**src/rtl/tracker_display_sequencer.sv**
```systemverilog
// Rotates the shared 4-digit BCD display through the enabled statistics
// sources, dwelling DWELL_SEC one_Hz_clk ticks on each, with a per-tick snapshot.
module tracker_display_sequencer #(
  parameter int unsigned DWELL_SEC = 2
) (
  input  logic        sys_clk,
  input  logic        reset,
  input  logic        one_Hz_clk,
  input  logic        pause,
  input  logic [3:0]  mode_en,
  input  logic [15:0] val0,
  input  logic [15:0] val1,
  input  logic [15:0] val2,
  input  logic [15:0] val3,
  output logic [1:0]  mode,
  output logic [3:0]  bcd3,
  output logic [3:0]  bcd2,
  output logic [3:0]  bcd1,
  output logic [3:0]  bcd0,
  output logic        blank,
  output logic        mode_change
);

  typedef enum logic {SHOW, BLANK} state_t;

  localparam logic [3:0] DWELL_LAST = 4'(DWELL_SEC - 1);

  logic        s1_q, s2_q, s3_q;
  logic        live_q, armed_q;
  logic        tick;
  state_t      state_q, state_d;
  logic [1:0]  mode_q, mode_d;
  logic [3:0]  dwell_q, dwell_d;
  logic [15:0] digits_q, digits_d;
  logic        blank_q, blank_d;
  logic        mc_q, mc_d;
  logic        load;
  logic [15:0] sel_val;

  // First enabled index scanning cyclically from base+off; base if none.
  function automatic logic [1:0] first_en(input logic [1:0] base,
                                          input logic [3:0] en,
                                          input logic [1:0] off);
    logic [1:0] r;
    logic [1:0] idx;
    logic       hit;
    r   = base;
    hit = 1'b0;
    for (int unsigned k = 0; k < 4; k++) begin
      idx = base + off + 2'(k);
      if (!hit && en[idx]) begin
        r   = idx;
        hit = 1'b1;
      end
    end
    return r;
  endfunction

  // Ticks are only armed once the synchronized input has been seen low after
  // reset, so a level held high through reset does not produce a spurious tick.
  assign tick = s2_q & ~s3_q & armed_q;

  always_comb begin
    state_d  = state_q;
    mode_d   = mode_q;
    dwell_d  = dwell_q;
    digits_d = digits_q;
    blank_d  = blank_q;
    mc_d     = 1'b0;
    load     = 1'b0;
    if (tick) begin
      case (state_q)
        SHOW: begin
          if (mode_en == '0) begin
            state_d  = BLANK;
            blank_d  = 1'b1;
            digits_d = '1;
            dwell_d  = '0;
          end else begin
            load = 1'b1;
            if (!mode_en[mode_q]) begin
              mode_d  = first_en(mode_q, mode_en, 2'd1);
              dwell_d = '0;
            end else if (!pause) begin
              if (dwell_q == DWELL_LAST) begin
                mode_d  = first_en(mode_q, mode_en, 2'd1);
                dwell_d = '0;
              end else begin
                dwell_d = dwell_q + 4'd1;
              end
            end
          end
        end
        BLANK: begin
          if (mode_en != '0) begin
            state_d = SHOW;
            blank_d = 1'b0;
            mode_d  = first_en(mode_q, mode_en, 2'd0);
            dwell_d = '0;
            load    = 1'b1;
          end
        end
        default: state_d = SHOW;
      endcase
    end

    case (mode_d)
      2'd0:    sel_val = val0;
      2'd1:    sel_val = val1;
      2'd2:    sel_val = val2;
      default: sel_val = val3;
    endcase
    if (load) begin
      digits_d = sel_val;
      mc_d     = (mode_d != mode_q);
    end
  end

  always_ff @(posedge sys_clk) begin
    if (reset) begin
      s1_q     <= 1'b0;
      s2_q     <= 1'b0;
      s3_q     <= 1'b0;
      live_q   <= 1'b0;
      armed_q  <= 1'b0;
      state_q  <= SHOW;
      mode_q   <= '0;
      dwell_q  <= '0;
      digits_q <= '0;
      blank_q  <= 1'b0;
      mc_q     <= 1'b0;
    end else begin
      s1_q     <= one_Hz_clk;
      s2_q     <= s1_q;
      s3_q     <= s2_q;
      live_q   <= 1'b1;
      if (live_q && !s1_q) armed_q <= 1'b1;
      state_q  <= state_d;
      mode_q   <= mode_d;
      dwell_q  <= dwell_d;
      digits_q <= digits_d;
      blank_q  <= blank_d;
      mc_q     <= mc_d;
    end
  end

  assign mode        = mode_q;
  assign bcd3        = digits_q[15:12];
  assign bcd2        = digits_q[11:8];
  assign bcd1        = digits_q[7:4];
  assign bcd0        = digits_q[3:0];
  assign blank       = blank_q;
  assign mode_change = mc_q;

endmodule

```
**config.mk**
```make
export PLATFORM = ihp-sg13g2
export DESIGN_NAME = tracker_display_sequencer
export DESIGN_NICKNAME = d
export VERILOG_FILES = /design/src/rtl/tracker_display_sequencer.sv
export SDC_FILE = /design/constraint.sdc
export NUM_CORES = 1
export LEC_CHECK = 0
export BUFFER_PORTS_ARGS = -buffer_cell sg13g2_buf_4
export CAP_MARGIN = 10
export CORE_MARGIN = 20
export CORE_UTILIZATION = 45
export CTS_CLUSTER_DIAMETER = 120
export DETAILED_ROUTE_END_ITERATION = 8
export PLACE_DENSITY = 0.74
export SYNTH_ARGS = -nofsm -noshare
export SYNTH_HDL_FRONTEND = slang
export SYNTH_SLANG_ARGS = --single-unit
export TNS_END_PERCENT = 5
```
**constraint.sdc**
```tcl
create_clock -name sys_clk -period 1.8 [get_ports sys_clk]
set_clock_uncertainty 0.2 [all_clocks]
set_input_delay 0.09 -clock sys_clk [delete_from_list [all_inputs] [get_ports sys_clk]]
set_output_delay 0.09 -clock sys_clk [all_outputs]
set_load 0.005 [all_outputs]
```
## Word level (Yosys, flattened, before mapping)

Cells that the tools add are included.

| operators by class | value |
|---|---|
| reductions and logical operators | 29 |
| magnitude comparators | 7 |
| bitwise gates (word level) | 5 |
| multiplexer cells | 100 |
| add/sub/neg operators | 7 |
| equality and inequality tests | 8 |

Operators by type and width:

| cell | count |
|---|---|
| $mux 16 | 4 |
| $mux 1 | 62 |
| $pmux 16 s3 | 1 |
| $mux 2 | 16 |
| $lt 2x3->1 const B | 7 |
| $mux 4 | 5 |
| $bmux 1 s2 | 7 |
| $logic_and 1x1->1 | 10 |
| $logic_not 1->1 | 10 |
| $reduce_and 3->1 | 3 |
| $add 2x2->2 const B | 4 |
| $pmux 4 s2 | 1 |
| $pmux 1 s2 | 3 |
| $add 2x1->2 const B | 2 |
| $add 4x1->4 const B | 1 |
| $eq 4x1->1 const B | 1 |
| $logic_not 4->1 | 1 |
| $ne 2x1->1 const B | 2 |
| $ne 4x4->1 const B | 1 |
| $pmux 2 s2 | 1 |
| $reduce_bool 2->1 | 2 |
| $reduce_bool 4->1 | 1 |
| $not 1->1 | 3 |
| $and 1x1->1 | 2 |
| other kinds (6) | 6 |

| word-level totals | value |
|---|---|
| logic and storage cells | 167 |
| bits in registers | 30 |
| output and inout port bits | 20 |

## Depth between registers and ports, before layout

Gate-level depths: netlist of the first run.

| depth | value |
|---|---|
| word-level depth | 40 |
| gate-level depth with buffers | 9 |

## Worst setup path after synthesis of the first run

OpenSTA, ideal clock, no wires.

| timing | value |
|---|---|
| path type | register to register |
| start | register dwell_q[1] |
| end | register digits_q[10] |
| cell stages (with the launch flop) | 9 |
| library setup time | 0.139 ns |
| buffers on the path | 2 |
| path slack | 0.144 ns |
| arrival time | 1.317 ns |
| path through | dfrbpq_1 -> nor4_2 -> a221oi_1 -> or4_1 -> a22oi_1 -> buf_8 -> buf_16 -> mux2_1 -> a221oi_1 |

| between the ends | value |
|---|---|
| word-level cells in the longest chain between the ends | 10 |
| elaborated cells on any way between the ends | 12 |
| classes of those cells | eq/ne (3); mux (8); reduce/logical (1) |

RTL lines:

| what | line | RTL |
|---|---|---|
| from (decl) | 33 | `logic [3:0] dwell_q, dwell_d;` |
| from (signal assigned) | 140 | `dwell_q <= dwell_d;` |
| $eq 4x1->1 (*) | 85 | `if (dwell_q == DWELL_LAST) begin` |
| $mux 2 (*) | 85 |  |
| $mux 2 (*) | 84 | `end else if (!pause) begin` |
| $mux 2 (*) | 81 | `if (!mode_en[mode_q]) begin` |
| $mux 2 (*) | 74 | `if (mode_en == '0) begin` |
| $pmux 2 s2 (*) | 72 | `case (state_q)` |
| $mux 2 (*) | 71 | `if (tick) begin` |
| $eq 2x2->1 (tied with other cells) | 107 | `case (mode_d)` |
| $pmux 16 s3 (*) | 107 |  |
| $mux 16 (*) | 113 | `if (load) begin` |
| to (signal assigned) | 141 | `digits_q <= digits_d;` |
| to (decl) | 34 | `logic [15:0] digits_q, digits_d;` |

Mark *: on every way between the ends. The rest lies on a longest branch, timed or not.
A chain may end at the register's enable or synchronous reset.

## Worst setup path in the final report of the first run

| timing | value |
|---|---|
| start | register dwell_q[2] |
| end | register digits_q[15] |

Same word-level chain as after synthesis.

==> results.json, run 1 <==
{
  "antenna_found_initial": 0,
  "status": "complete, no violations",
  "tns_ns": 0,
  "grt_max_degree": 9,
  "port_buffers": 91,
  "min_period_over_period_pct": 99.0,
  "fin_cells": 476,
  "die_y_um": 132,
  "vdd.ir_drop.worst_mv": 3.20,
  "nets": 548,
  "drc": 0,
  "htree_levels": 3,
  "synthMostInstantiatedCell": "inv_1",
  "crit_required_ns": 1.66,
  "netlist.top_cell.by_area": "dfrbpq_1",
  "synthToLayoutAreaGrowth_pct": 74.4,
  "tightestPinTransition_ns": 0.235,
  "routabilityCongestion": 0.603,
  "std_cell_rows": 23,
  "crit_end": "digits_q[15]",
  "cts_tree": "built",
  "cts_buffers": 9,
  "regArea_mm2": 0.00147,
  "crit_fanout": 7,
  "drv_fanout": 0,
  "wl_per_cell_um": 28.9,
  "first_pass_iters": 4,
  "max_freq_mhz": 561,
  "leakage_uw": 0.163,
  "seq_area_frac_synth_pct": 38.2,
  "routed_via_density": 5.69,
  "fill_cells": 247,
  "synth_cells": 262,
  "clockBufferDepth": 2,
  "dpl.hpwl_um": 7770,
  "synth_top_area_share_pct": 38.2,
  "regToRegSetupSlack_ns": 0.02,
  "grt_pass1_vias": 2697,
  "die_x_um": 132,
  "ff2ff_path_depth": 8,
  "synth_ff_type": "dfrbpq_1",
  "drive_gt1_share_pct": 23.9,
  "grt_use_total_pct": 10.2,
  "syn_avg_cell_area_um2": 14.7,
  "cts_sinks": 30,
  "reg2reg_from": "dwell_q[2]",
  "fp.coreArea_mm2": 0.00801,
  "critical_path_class": "register to register",
  "ys_top_cells_by_count": "inv_1 (74), mux2_1 (35), dfrbpq_1 (30)",
  "grt_pass1_wl_um": 19300,
  "tap_cells": 0,
  "design.portCount": 92,
  "r2r-end": "digits_q[15]",
  "overflow": 0,
  "hold_viol_final": 0,
  "start_util_pct": 48.0,
  "powerDensity_mw_per_mm2": 241,
  "via_count": 2710,
  "multi_input_area_mm2": 0.00176,
  "die-area_mm2": 0.0175,
  "cap_violations": 0,
  "synthesis.area_mm2": 0.00384,
  "drtIter0Drc": 224,
  "end_kind": "register",
  "wl_um": 13700,
  "arrival_ns": 1.64,
  "synth_cell_types": 29,
  "path_clk_slew_ns": 0.04,
  "place_inst": 394,
  "hold_path.class": "primary input to register",
  "whs_path_depth": 5,
  "ant_nets": 0,
  "clock_latency_ns": 0.22,
  "cts-root-buf": "buf_4",
  "yosys_warnings": 1,
  "max-slew-margin-rel_pct": 90.6,
  "yosys-top-cells-area": "dfrbpq_1 (38%), mux2_1 (17%), inv_1 (10%), a221oi_1 (7.2%), o21ai_1 (5.9%)",
  "rsz0062_at_grt": "yes",
  "start_kind": "register",
  "post-route-min-period_ns": 1.78,
  "n_antenna_cell": 0,
  "finalMaxSlewViolations": 0,
  "finalSetupViolations": 0,
  "yosys_register_bits": 30,
  "startpoint": "dwell_q[2]"
}
## through the flow
stage                     setup slack, ns  hold slack, ns  total power, uW  utilization (%)  cell area (um^2)
after floorplan                     0.144         -0.0573             1020                -              4060
after global placement             0.0949          0.0466             1140             67.1              5380
after detailed placement           0.0623          0.0514             1140             67.1              5380
after CTS                          0.0190         0.00112             1580             82.7              6630
after global routing              -0.0705          0.0293             1670             83.7              6700
final                              0.0182          0.0164             1620             83.7              6700
## power by group
part	switching [uW]	internal [uW]
Sequential	7.35	921
Combinational	112	211
Clock	179	186
Total	298	1320
## area by class of cell
cell class                 count  area share [%]
tie                           30            3.25
clock inverter                 2           0.162
clock buffer                   9            1.95
sequential                    30            21.9
multi-input combinational    144            26.3
timing repair buffer         187            40.4
inverter                      74            6.01
## sequential cells by signal (all words and copies together) (netlist names)
name         count
digits_q        16
dwell_q          4
mode             2
armed_q          1
blank            1
live_q           1
mode_change      1
s1_q             1
s2_q             1
s3_q             1
state_q          1
## worst max-delay path, cell delays in order, from the launching register on
cell and delay [ns]:
dfrbpq_1 0.22, nor4_2 0.15, a221oi_1 0.10, or4_1 0.22, a22oi_1 0.10, buf_4 0.14, buf_8 0.10, mux2_1 0.18
a221oi_1 0.21
## cell families after synthesis
kind of cell	Yosys count	synth area share, %
simple gates	46	11.2
other cells	1	0.189
mux	35	16.5
xor+xnor	1	0.378
buf+inv	87	15.9
compound gates	62	17.6
flops	30	38.2
## worst min path at each step
stage,start,end,slack (ns)
2_1_floorplan,reset,dwell_q[2],-0.06
3_3_place_gp,one_Hz_clk,s1_q,0.05
3_5_place_dp,one_Hz_clk,s1_q,0.05
4_1_cts,mode_en[1],state_q,0.001
5_1_grt,mode_en[1],state_q,0.03
6_report,mode_en[0],state_q,0.02
## repair_timing
item,4_1_cts,5_1_grt
hold endpoints to repair,21,0
gates resized for setup,0,10
hold buffers,68,0
endpoints found under the setup margin,0,16
setup buffers,0,3
## layout by cell type, fill, tap and decap left out, types with 15 or more instances in the layout
cell	n
nor2_1	15
buf_1	20
inv_1	76
o21ai_1	25
mux2_1	35
a221oi_1	19
dfrbpq_1	29
tiehi	30
buf_4	103
dlygate4sd3_1	68
## per-layer routing
| layer | track usage (%) | up-vias | wire [um] |
|---|---|---|---|
| Metal4 | 1.05 | 4 | 1470 |
| Metal3 | 14.4 | 160 | 5300 |
| Metal5 | 0 | - | 24 |
| Metal2 | 27.2 | 1262 | 6940 |
| Metal1 | - | 1284 | - |
Power figures use the tool's default switching activity.
==> inputs of run 2 (changes only) <==
--- a/config.mk
+++ b/config.mk
@@ -12,6 +12,7 @@
 export CTS_CLUSTER_DIAMETER = 120
 export DETAILED_ROUTE_END_ITERATION = 8
 export PLACE_DENSITY = 0.74
+export REMOVE_ABC_BUFFERS = 1
 export SYNTH_ARGS = -nofsm -noshare
 export SYNTH_HDL_FRONTEND = slang
 export SYNTH_SLANG_ARGS = --single-unit
==> run 2 against run 1 <==
Die area stayed put. Fmax is 3.7% lower. Worst setup slack worse by 0.069 ns. Cell count is 0.21% lower. Total power is 0.34% higher. Sequential share of layout area is 0.078 points higher. First-iteration DRC count is 20% higher. Non-clock buffer count is 1 lower. Count of clock-buffer cells in the layout stayed put. Critical endpoint is now digits_q[14]. Clock power hardly changed. The run now ends with setup timing unresolved. Design area is 0.14% higher.
==> results.json, run 2 (same netlist as run 1, synthesis figures left out) <==
{
  "tightestPinTransition_ns": 0.379,
  "grt_pass1_wl_um": 20400,
  "antenna_found_initial": 0,
  "routabilityCongestion": 0.605,
  "fill_cells": 240,
  "crit_fanout": 7,
  "end_kind": "register",
  "r2r-end": "digits_q[14]",
  "design.portCount": 92,
  "grt_pass1_vias": 2752,
  "cts_tree": "built",
  "htree_levels": 3,
  "std_cell_rows": 23,
  "drive_gt1_share_pct": 25.5,
  "tap_cells": 0,
  "tns_ns": -0.100,
  "power.switching_uw": 306,
  "critPathSlowestCell": "dfrbpq_2",
  "die_x_um": 132,
  "cts_buffers": 9,
  "ant_nets": 0,
  "seq_power_share_pct": 57.3,
  "grt_use_total_pct": 10.9,
  "start_kind": "register",
  "port_buffers": 91,
  "pwr-share-comb_pct": 20.2,
  "fp.coreArea_mm2": 0.00801,
  "critical_path_class": "register to register",
  "largest_reg_flops": 16,
  "critPathBufInv": 2,
  "cp_top_family": "compound AO/OA/AOI/OAI gates",
  "post-route-min-period_ns": 1.85,
  "status": "finished, violations left",
  "routed_via_density": 5.96,
  "arrival_ns": 1.71,
  "max_freq_mhz": 540,
  "regMostFlops": "digits_q",
  "ff2ff_path_depth": 8,
  "clockBufferDepth": 2,
  "hold_slack_ns": 0.0164,
  "start_util_pct": 48.0,
  "hold_viol_final": 0,
  "first_pass_iters": 4,
  "n_antenna_cell": 0,
  "finalMaxSlewViolations": 0,
  "clock_latency_ns": 0.23,
  "whs_path_depth": 5,
  "die-area_mm2": 0.0175,
  "rsz0062_at_grt": "yes",
  "min_period_over_period_pct": 103,
  "hold_start": "mode_en[0]",
  "fin_cells": 475,
  "min_to": "state_q",
  "clockPowerShare_pct": 22.5,
  "slowest_delay_ns": 0.20,
  "overflow": 0,
  "cts_sinks": 30,
  "path_clk_slew_ns": 0.04,
  "dpl.hpwl_um": 7900,
  "crit_required_ns": 1.66,
  "regToRegSetupSlack_ns": -0.05,
  "wl_um": 14800,
  "max-slew-margin-rel_pct": 84.9,
  "final_cell_mix": "buf_4 (103), inv_1 (76), dlygate4sd3_1 (67)",
  "internal-power_uw": 1320,
  "drtIter0Drc": 269,
  "vdd.ir_drop.worst_mv": 1.33,
  "cap_violations": 0,
  "leakage_uw": 0.165,
  "violations": "setup timing",
  "wl_per_cell_um": 31.2,
  "finalSetupViolations": 3,
  "grt_max_degree": 9,
  "nets": 547,
  "placed_area_mm2": 0.00540,
  "cts-root-buf": "buf_4",
  "via_count": 2833,
  "fin_util_pct": 83.8,
  "drv_fanout": 0,
  "crit_chain": "nor4_2 > a221oi_1 > or4_1 > a22oi_1 > buf_4 > buf_4 > mux2_1 > a221oi_1",
  "reg2reg_from": "dwell_q[3]",
  "drc": 0,
  "die_y_um": 132,
  "worst_slack_ns": -0.0507,
  "synthToLayoutAreaGrowth_pct": 74.6,
  "hold_path.class": "primary input to register",
  "postLayoutCellArea_mm2": 0.00671,
  "swShare_pct": 18.9,
  "place_inst": 393,
  "mostFrequentLayoutCell": "buf_4",
  "powerDensity_mw_per_mm2": 242
}
run 2: cell types whose count changed in the layout (fill, tap and decap cells not counted), sizes merged:
| cell | change |
|---|---|
| dlygate4sd3 | -1 |
run 2: area by class of cell:
class                      instances  area (um^2)  share of cell area [%]
clock buffer                       9          131                    1.95
multi-input combinational        144         1760                    26.2
sequential                        30         1480                    22.0
tie                               30          218                    3.24
inverter                          74          403                    6.00
timing repair buffer             186         2710                    40.4
clock inverter                     2         10.9                   0.162
run 2: routing by layer:
layer   routed length, um  GRT usage (%)  vias up
Metal5                  1              0        -
Metal1                  -              -     1287
Metal4               1830           1.53        2
Metal2               7110           29.1     1336
Metal3               5860           15.1      208
run 2: timing repair:
action,in CTS,in global routing
hold buffers,67,0
resized for setup,0,11
hold endpoints to repair,21,0
setup endpoints to repair,0,15
setup buffers,0,5
run 2: through the flow:
step | setup slack [ns] | power, uW
global placement | 0.100 | 1140
global route | -0.111 | 1660
floorplan | -0.776 | 1020
CTS | 0.00202 | 1580
finish | -0.0507 | 1620
detailed placement | 0.0160 | 1140
run 2: how the worst max path moves through the flow:
stage	from	to	cells after the start
global route	dwell_q[3]	digits_q[14]	8
CTS	dwell_q[3]	digits_q[14]	8
global placement	dwell_q[3]	digits_q[11]	8
floorplan	dwell_q[1]	digits_q[0]	6
detailed placement	dwell_q[3]	digits_q[14]	8
finish	dwell_q[3]	digits_q[14]	8
run 2: power groups by stage:
stage	combinational (uW)	clock [uW]	sequential, uW
CTS	297	356	927
finish	328	366	929
detailed placement	204	0	937
global placement	200	0	937
global route	346	388	929
floorplan	81.8	0	936
run 2: worst register-to-register path: stages, from the launching register on:
cell and delay, ns:
dfrbpq_2 0.20, nor4_2 0.18, a221oi_1 0.11, or4_1 0.19, a22oi_1 0.13, buf_4 0.16, buf_4 0.13, mux2_1 0.18
a221oi_1 0.20
==> inputs of run 3 (changes only) <==
--- a/config.mk
+++ b/config.mk
@@ -5,6 +5,7 @@
 export SDC_FILE = /design/constraint.sdc
 export NUM_CORES = 1
 export LEC_CHECK = 0
+export ABC_AREA = 1
 export BUFFER_PORTS_ARGS = -buffer_cell sg13g2_buf_4
 export CAP_MARGIN = 10
 export CORE_MARGIN = 20
==> run 3 against run 2 <==
The flow now finishes without violations. Sequential power barely moved. Register-to-register slack gained 0.17 ns. Non-clock buffer count grew 5. Count of clock-buffer cells in the layout unchanged. Routed wire length decreased by 15%. Design area is 1.4% lower. Critical path type is now primary input to register. Critical endpoint is now digits_q[15]. Largest cell class unchanged. Highest routed layer unchanged.
==> results.json, run 3 <==
{
  "yosys-top-cells-area": "dfrbpq_1 (39%), nand3_1 (13%), a21oi_1 (9.2%), nor2b_1 (8.0%), nand2_1 (7.2%)",
  "synthMostInstantiatedCell": "nand3_1",
  "clockBufferDepth": 2,
  "gr-usage-metal4_pct": 0.868,
  "tightestPinTransition_ns": 0.232,
  "grt_pass1_wl_um": 18500,
  "status": "complete, no violations",
  "synthSimpleGateAreaFrac_pct": 39.2,
  "synth_ff_type": "dfrbpq_1",
  "hold_path.class": "primary input to register",
  "synth_cells": 299,
  "end_kind": "register",
  "fin_util_pct": 83.9,
  "finalSetupViolations": 0,
  "overflow": 0,
  "n_antenna_cell": 0,
  "cts_buffers": 9,
  "fin_cells": 517,
  "preCtsSetupSlack_ns": 0.0911,
  "synth_comb_area_leader": "simple AND/OR/NAND/NOR gates",
  "port_buffers": 91,
  "path_clk_slew_ns": 0.04,
  "yosys_register_bits": 30,
  "cts_tree": "built",
  "crit_cells": 12,
  "ant_nets": 0,
  "start_kind": "primary input",
  "drive_gt1_share_pct": 25.9,
  "cts_sinks": 30,
  "crit_required_ns": 1.69,
  "seq_area_frac_synth_pct": 39.3,
  "largest_reg_flops": 16,
  "final_cell_mix": "buf_4 (102), dlygate4sd3_1 (60), nand3_1 (55)",
  "crit_fanout": 6,
  "grt_max_degree": 9,
  "synthToLayoutAreaGrowth_pct": 76.9,
  "synthesis.area_mm2": 0.00374,
  "synth_compound_area_share_pct": 12.1,
  "whs_path_depth": 5,
  "nets": 589,
  "mostFrequentLayoutCell": "buf_4",
  "critPathSlowestCell": "dlygate4sd3_1",
  "critPathBufInv": 3,
  "clock_latency_ns": 0.22,
  "antenna_found_initial": 0,
  "htree_levels": 3,
  "arrival_ns": 1.60,
  "drc": 0,
  "post-route-min-period_ns": 1.70,
  "vdd.ir_drop.worst_mv": 4.01,
  "dpl.hpwl_um": 8440,
  "syn_avg_cell_area_um2": 12.5,
  "via_count": 2778,
  "start_util_pct": 47.5,
  "die_y_um": 131,
  "min_period_over_period_pct": 94.6,
  "grt.busiest_layer": "Metal2",
  "fp.coreArea_mm2": 0.00789,
  "routabilityCongestion": 0.584,
  "cts-root-buf": "buf_4",
  "regMostFlops": "digits_q",
  "cp_top_family": "simple AND/OR/NAND/NOR gates",
  "ys_top_cells_by_count": "nand3_1 (55), a21oi_1 (38), nand2_1 (37)",
  "place_inst": 431,
  "synthMuxAreaShare_pct": 0,
  "ff2ff_path_depth": 11,
  "leakage_uw": 0.147,
  "critical_path_class": "primary input to register",
  "cap_violations": 0,
  "wl_per_cell_um": 24.2,
  "design.portCount": 92,
  "synth-xor-area-share_pct": 0,
  "tns_ns": 0,
  "wl_um": 12500,
  "metal2_usage_pct": 27.6,
  "worst_slack_ns": 0.0963,
  "die-area_mm2": 0.0172,
  "max-slew-margin-rel_pct": 90.8,
  "crit_chain": "dlygate4sd3_1 > buf_4 > nor2_2 > nand4_1 > nand2_1 > nand3_1 > nand2_2 > nand2_2 > nor2_2 > buf_2 > a21oi_1 > a21oi_1",
  "use_metal3_pct": 12.8,
  "synth_cell_types": 21,
  "tap_cells": 0,
  "finalMaxSlewViolations": 0,
  "max_freq_mhz": 587,
  "grt_use_total_pct": 9.81,
  "drv_fanout": 0,
  "hold_viol_final": 0,
  "yosys_warnings": 1,
  "netlist.top_cell.by_area": "dfrbpq_1",
  "drtIter0Drc": 221,
  "powerDensity_mw_per_mm2": 241,
  "std_cell_rows": 23,
  "die_x_um": 131,
  "slowest_delay_ns": 0.36,
  "first_pass_iters": 4,
  "synth_top_area_share_pct": 39.3,
  "routed_via_density": 5.37,
  "grt_pass1_vias": 2742,
  "hold_slack_ns": 0.00312
}
-- run 3: metrics by stage --
stage | cell area, um^2 | power, uW
final | 6620 | 1590
after global routing | 6620 | 1650
after CTS | 6460 | 1580
after detailed placement | 5340 | 1140
after global placement | 5340 | 1140
after floorplan | 3820 | 1010
-- run 3: tightest hold or removal path: stages --
cell	delay, ns
buf_4	0.06
nand3_1	0.04
nand3_1	0.10
nor2b_1	0.07
nor2b_1	0.03
-- run 3: cell type report --
type                       count  area (um^2)
tie                           30          218
inverter                      37          216
fill                         300         1270
multi-input combinational    218         1940
sequential                    30         1470
clock inverter                 2         10.9
clock buffer                   9          131
timing repair buffer         191         2640
-- run 3: layer usage --
metal,up-vias,routed length (um)
Metal5,-,25
Metal4,2,1080
Metal3,139,4600
Metal2,1238,6810
Metal1,1399,-
-- run 3: final timing paths --
path	startpoint	end	slack [ns]
setup / recovery	pause	digits_q[15]	0.1
hold / removal	val1[11]	digits_q[11]	0.003
setup reg to reg	mode[0]	digits_q[15]	0.12
hold reg to reg	s1_q	s2_q	0.07
-- run 3: timing repair --
| action | CTS | global route |
|---|---|---|
| resized for setup | 0 | 14 |
| hold endpoints to repair | 18 | 0 |
| hold buffers | 60 | 0 |
| endpoints found under the setup margin | 0 | 16 |
| setup buffers | 0 | 15 |
-- run 3: cells by family (layout without fill, tap and decap cells) --
logic type / count (synthesis) / after routing
other: 1 / 30
buffers and inverters: 50 / 239
AO/OA/AOI/OAI: 50 / 50
AND/OR/NAND/NOR: 168 / 168
flip-flops: 30 / 30
-- run 3: power by group --
part / switching [uW] / total [uW] / internal, uW
clock network: 176 / 362 / 186
registers: 5.99 / 926 / 920
logic: 110 / 305 / 195
